[src/rtl/sram_port0_arbiter.sv]
// rtl/sram_port0_arbiter.sv - port 0 arbiter for the 32x512 OpenRAM macro; optional SRAM_ARB_WRITE_LOCK_EN
module sram_port0_arbiter #(
    parameter logic [31:0] BASE_ADDR = 32'h3000_0000,
    parameter logic [31:0] ADDR_MASK = 32'hFFFF_F800
) (
    input  logic        wb_clk_i,
    input  logic        rst_n,
    input  logic        wbs_cyc_i,
    input  logic        wbs_stb_i,
    input  logic        wbs_we_i,
    input  logic [3:0]  wbs_sel_i,
    input  logic [31:0] wbs_adr_i,
    input  logic [31:0] wbs_dat_i,
    output logic        wbs_ack_o,
    output logic [31:0] wbs_dat_o,
    input  logic        cpu_req_i,
    input  logic [8:0]  cpu_addr_i,
    output logic        cpu_gnt_o,
    output logic        cpu_rvalid_o,
    output logic [31:0] cpu_rdata_o,
    output logic        sram_csb0_o,
    output logic        sram_web0_o,
    output logic [3:0]  sram_wmask0_o,
    output logic [8:0]  sram_addr0_o,
    output logic [31:0] sram_din0_o,
    input  logic [31:0] sram_dout0_i,
    input  logic        wr_lock_i
);

    typedef enum logic [1:0] {IDLE, ACC, CAP, DONE} state_t;

    state_t state, state_nxt;
    logic   last_wb;
    logic   win_wb;
    logic   win_we;
    logic   wb_req;
    logic   grant_wb;
    logic   grant_any;
    logic   wb_wr_grant;
    logic   lock_hit;

    assign wb_req      = wbs_cyc_i & wbs_stb_i & ((wbs_adr_i & ADDR_MASK) == BASE_ADDR);
    // Round-robin: on a tie the requester that did not win last time goes first.
    assign grant_wb    = wb_req & (~cpu_req_i | ~last_wb);
    assign grant_any   = wb_req | cpu_req_i;
    assign wb_wr_grant = grant_wb & wbs_we_i;

`ifdef SRAM_ARB_WRITE_LOCK_EN
    assign lock_hit = wb_wr_grant & wr_lock_i;
`else
    logic unused_wr_lock;
    assign unused_wr_lock = wr_lock_i;
    assign lock_hit       = 1'b0;
`endif

    always_ff @(posedge wb_clk_i or negedge rst_n) begin
        if (!rst_n) begin
            state <= IDLE;
        end else begin
            state <= state_nxt;
        end
    end

    always_comb begin
        state_nxt = state;
        case (state)
            IDLE:    if (grant_any) state_nxt = ACC;
            ACC:     state_nxt = win_we ? DONE : CAP;
            CAP:     state_nxt = DONE;
            DONE:    state_nxt = IDLE;
            default: state_nxt = IDLE;
        endcase
    end

    // Handshake pulses decode the state; a dropped cyc in DONE suppresses the ack.
    always_comb begin
        wbs_ack_o    = 1'b0;
        cpu_gnt_o    = 1'b0;
        cpu_rvalid_o = 1'b0;
        case (state)
            ACC:  cpu_gnt_o = ~win_wb;
            DONE: begin
                wbs_ack_o    = win_wb & wbs_cyc_i;
                cpu_rvalid_o = ~win_wb;
            end
            default: ;
        endcase
    end

    // SRAM pins are registered at the IDLE->ACC edge and released on every other edge.
    always_ff @(posedge wb_clk_i or negedge rst_n) begin
        if (!rst_n) begin
            last_wb       <= 1'b0;
            win_wb        <= 1'b0;
            win_we        <= 1'b0;
            sram_csb0_o   <= 1'b1;
            sram_web0_o   <= 1'b1;
            sram_wmask0_o <= 4'h0;
            sram_addr0_o  <= 9'h0;
            sram_din0_o   <= 32'h0;
        end else if (state == IDLE && grant_any) begin
            last_wb       <= grant_wb;
            win_wb        <= grant_wb;
            win_we        <= wb_wr_grant;
            sram_csb0_o   <= lock_hit;
            sram_web0_o   <= ~wb_wr_grant;
            sram_wmask0_o <= wb_wr_grant ? wbs_sel_i : 4'h0;
            sram_addr0_o  <= grant_wb ? wbs_adr_i[10:2] : cpu_addr_i;
            if (wb_wr_grant) begin
                sram_din0_o <= wbs_dat_i;
            end
        end else begin
            sram_csb0_o <= 1'b1;
            sram_web0_o <= 1'b1;
        end
    end

    always_ff @(posedge wb_clk_i or negedge rst_n) begin
        if (!rst_n) begin
            wbs_dat_o   <= 32'h0;
            cpu_rdata_o <= 32'h0;
        end else if (state == CAP) begin
            if (win_wb) begin
                wbs_dat_o <= sram_dout0_i;
            end else begin
                cpu_rdata_o <= sram_dout0_i;
            end
        end
    end

endmodule

[config.mk]
export PLATFORM = ihp-sg13g2
export DESIGN_NAME = sram_port0_arbiter
export DESIGN_NICKNAME = d
export VERILOG_FILES = /design/src/rtl/sram_port0_arbiter.sv
export SDC_FILE = /design/constraint.sdc
export NUM_CORES = 1
export LEC_CHECK = 0
export ABC_AREA = 1
export BUFFER_PORTS_ARGS = -buffer_cell sg13g2_buf_2
export CAP_MARGIN = 5
export CORE_MARGIN = 20
export CORE_UTILIZATION = 40
export DETAILED_ROUTE_END_ITERATION = 10
export MAX_ROUTING_LAYER = Metal4
export PLACE_DENSITY = 0.77
export SETUP_SLACK_MARGIN = 0.02
export SLEW_MARGIN = 20
export SYNTH_ARGS = -nofsm -noshare
export SYNTH_HDL_FRONTEND = slang
export SYNTH_SLANG_ARGS = --single-unit
[constraint.sdc]
create_clock -name wb_clk_i -period 2.68 [get_ports wb_clk_i]
set_input_delay 0.536 -clock wb_clk_i [delete_from_list [all_inputs] [get_ports wb_clk_i]]
set_output_delay 0.536 -clock wb_clk_i [all_outputs]
set_load 0.005 [all_outputs]
# After elaboration in Yosys (flattened, before gate mapping)
# Cells that the tools add are included.
# classes
eq_ne	5
n_mux	10
bitwise	10
reduce_logical	5
# op_table
operator	count
equality test 21 x 19 -> 1 bit (second input constant)	1
2-to-1 mux 9 bit	1
one-hot mux 2 bit (4 select lines)	1
2-to-1 mux 1 bit	6
AND reduction 2 bit	3
AND 1 bit	5
equality test 2 bit (second input constant)	2
2-to-1 mux 4 bit	1
NOT 1 bit	3
equality test 2 x 1 -> 1 bit (second input constant)	1
zero test 2 bit	1
2-to-1 mux 2 bit	1
!= test 2 bit (second input constant)	1
bitwise OR 1 bit	2
logical AND 1 bit	1
# totals
register_bits	115
input_bits	116
output_inout_bits	114
word_cells	40

# Logic depth before layout (Yosys ltp)
# logic_depth
depth_word	6
mapped_depth	11
ltp_nobuf	10

# Worst setup path after synthesis
# No wires, ideal clock.
# synth_path
kind	input to register
start	input wbs_adr_i[26]
end	register sram_din0_o[0]
setup_time_ps	119
t_arrival_ps	1342
required_time_ps	2561
slack_ps	1219
stages	10
n_path_buf	2
path_cell_list	nor2_2 nand2_1 nor2_2 nand3_1 nor3_2 buf_8 nand2_2 buf_8 nand2_2 nand2_1
# synth_via
elab_chain_cells	5
elab_cells_between_ends	7
classes_between	eq/ne (1); bitwise (4); reduce/logical (2)
# synth_rtl
item	line_no	source
start: declaration	12	input logic [31:0] wbs_adr_i,
equality test 21 x 19 -> 1 bit (*)	42	assign wb_req = wbs_cyc_i & wbs_stb_i & ((wbs_adr_i & ADDR_MASK) == BASE_ADDR);
AND 1 bit (*)	42	
AND 1 bit / bitwise OR 1 bit (equally long branches)	44, 45	
AND 1 bit / logical AND 1 bit (equally long branches)	46, 101	
AND reduction 2 bit (no source line) (*)	-	
end signal: assignment	110	sram_din0_o <= wbs_dat_i;
end: declaration	25	output logic [31:0] sram_din0_o,
# Mark *: on every way between the ends. The rest lies on a longest branch, timed or not.
# A chain may end at the register's enable or synchronous reset.

# Worst setup path in the final report
# layout_path
start	input wbs_adr_i[26]
end	register sram_din0_o[27]
# Same word-level chain as after synthesis.

==> flow_summary.toml <==
[run_status]
status = "finished, violations left"
failed_checks = "max-fanout violations"

[logic_synthesis]
ys_seq_elements = 115
synth-simple-area-share_pct = 25.7
syn_area_um2 = 9150
synth_seq_area_share_pct = 61.6
synth.top_cell.area_share_pct = 61.6
yosysTopAreaCell = "dfrbpq_1"
post_synth_inst_count = 542
synth_comb_area_leader = "simple AND/OR/NAND/NOR gates"
synth_area_leaders = "dfrbpq_1 62%, nand2_1 13%, o21ai_1 6.5%"
synth.avg_cell_area_um2 = 16.9
post_synth_mux_area_share_pct = 0
synthXorXnorAreaFrac_pct = 0
ys_types = 20
synth_compound_area_share_pct = 6.80
syn_nets = 658
synth_warnings = 1

[cts]
cts_tree = "built"
htree_num_levels = 5
clk_latency_ns = 0.36
cts_resized = 0
clock-root-buffer = "buf_8"
cts_buffer_depth = 3
post-cts-setup-buffers = 0
cts_hold_buf = 0
cts.sinks = 115
path_clk_slew_ns = 0.02
cts_buffers = 49

[setup_path]
r2r_setup_slack_ns = 1.22
worst-path-max-fanout = 8
cp.arrival_ns = 1.89
cp_slowest_stage_delay_ns = 0.31
start_kind = "input port"
cp_top_family = "simple AND/OR/NAND/NOR gates"
critPathKind = "in -> reg"
required_ns = 2.91
rr_worst_depth = 7
crit_start = "wbs_adr_i[26]"
reg2reg_to = "sram_din0_o[27]"
r2r_start = "win_wb"
endpoint_kind = "register"
endpoint = "sram_din0_o[27]"
path_depth = 10
cp_cell_sequence = "buf_2 -> nor2_2 -> nand2_1 -> nor2_2 -> nand3_1 -> nor3_2 -> buf_1 -> buf_1 -> nand3_1 -> nand2_1"
timing.critical_path.buf_inv = 3
cp_slowest_cell = "nor3_2"

[global_routing]
grt_pass1_vias = 4739
grt.total_usage_pct = 11.3
overflow = 0
grt_max_degree = 17
grt_pass1_wl_mm = 33.5
antenna_found_initial = 0

[layout]
syn_to_final_growth_pct = 41.2
multi_input_area_um2 = 2970
antenna_cells = 0
nNetsFinal = 966
seq_area_um2 = 5630
fillCellCount = 1181
drive_above_1_share_pct = 37.6
final_util_pct = 58.1

[timing]
period_share_pct = 62.0
hold_viol = 0
setup-tns-final_ns = 0
max_freq_ghz = 0.602
clock_skew_ns = 0.00615
tightest_slew_ns = 0.330
drv_fanout = 1
hold-worst-slack_ns = 0.283
finalSetupViolations = 0
slew_headroom_pct = 86.8
slew_violations = 0
layout_min_cycle_time_ns = 1.66
rsz0062_at_grt = "false"

[power]
vdd_drop_max_uv = 13000
p_per_area_nw_per_um2 = 469
p_leak_nw = 685
finalPower_mw = 6.05

[detailed_routing]
via_count = 4500
ant_nets = 0
drtIter0Drc = 184
wl_per_cell_um = 26.2
routed_wirelength_mm = 22.5
dr.pass1.iters = 4
detail_route.vias_per_cell = 5.23
drcViolationCount = 0

[job]
maxCapViolCount = 0

[place]
port-buffer-count = 226
dp_hpwl_mm = 17.5
gp_congestion = 0.741

[floorplanning]
die_h_um = 191
ios = 230
die-width_um = 191
coreArea_um2 = 22200
start_util_pct = 41.2
die_area_um2 = 36600
rows = 39
taps = 0

[hold_path]
hp-class = "reg -> reg"
hold-path-cell-count = 2
[cells by family (layout without fill, tap and decap cells)]
kind of cell    Yosys count  count (layout)
compound gates           68              68
simple gates            286             286
flops                   115             115
buf+inv                  73             392
[cell usage after synthesis (all sizes together)]
master,instances
nand4,3
nand2b,3
nor3,7
nor2b,1
o21ai,66
nor2,24
a21oi,2
inv,44
nand3,48
nand2,200
buf,29
dfrbpq,115
[through the flow]
step | setup WS, ns | cell area [um2] | cells
final | 1.02 | 12900 | 861
after global routing | 0.867 | 12900 | 861
after CTS | 1.01 | 12900 | 861
after detailed placement | 0.645 | 11300 | 799
after global placement | 0.694 | 11300 | 799
after floorplan | 1.22 | 9150 | 542
[metal layers]
| layer | up-vias | wire length, um | GRT usage [%] | share of wire (%) |
|---|---|---|---|---|
| Metal3 | 55 | 10300 | 13.3 | 46 |
| Metal5 | - | 0 | - | 0 |
| Metal2 | 2003 | 12000 | 20.0 | 53 |
| Metal1 | 2442 | - | - | - |
| Metal4 | 0 | 301 | 0 | 1.3 |
[placed cells by master (no fill, tap or decap), types with 6 or more instances in the layout]
cell      count
buf_16       16
nand3_1      48
nand2_1     169
inv_1        56
nor2_2       10
dfrbpq_1    115
nor3_1        6
buf_8        33
o21ai_1      66
nor2_1       14
buf_1        55
buf_2       231
nand2_2      31
[worst min-delay path by stage]
stage / startpoint / end / slack [ns]
6_report: cpu_rdata_o[14] / cpu_rdata_o[14] / 0.28
5_1_grt: wbs_dat_o[16] / wbs_dat_o[16] / 0.30
4_1_cts: sram_din0_o[24] / sram_din0_o[24] / 0.28
3_5_place_dp: sram_din0_o[24] / sram_din0_o[24] / 0.28
3_3_place_gp: sram_din0_o[23] / sram_din0_o[23] / 0.27
2_1_floorplan: sram_din0_o[15] / sram_din0_o[15] / 0.27
[worst min-delay path: stages (launching register included)]
cell and delay [ns]:
dfrbpq_1 0.17, nand2_1 0.04, o21ai_1 0.04
[area by class of cell]
type	count	share of cell area [%]
inverter	44	1.87
multi-input combinational	354	23.0
clock inverter	13	0.548
clock buffer	49	11.6
sequential	115	43.6
timing repair buffer	286	19.3
[power breakdown]
part	switching (mW)	internal, mW
Clock	0.692	1.78
Sequential	0.103	2.70
Combinational	0.443	0.338
[flip-flops by register name, indices dropped and copies added, names as in the netlist, 2 cells and up]
register,cells
sram_addr0_o,9
state,2
sram_wmask0_o,4
cpu_rdata_o,32
wbs_dat_o,32
sram_din0_o,32
No activity file was read; power rests on OpenSTA's default activity.
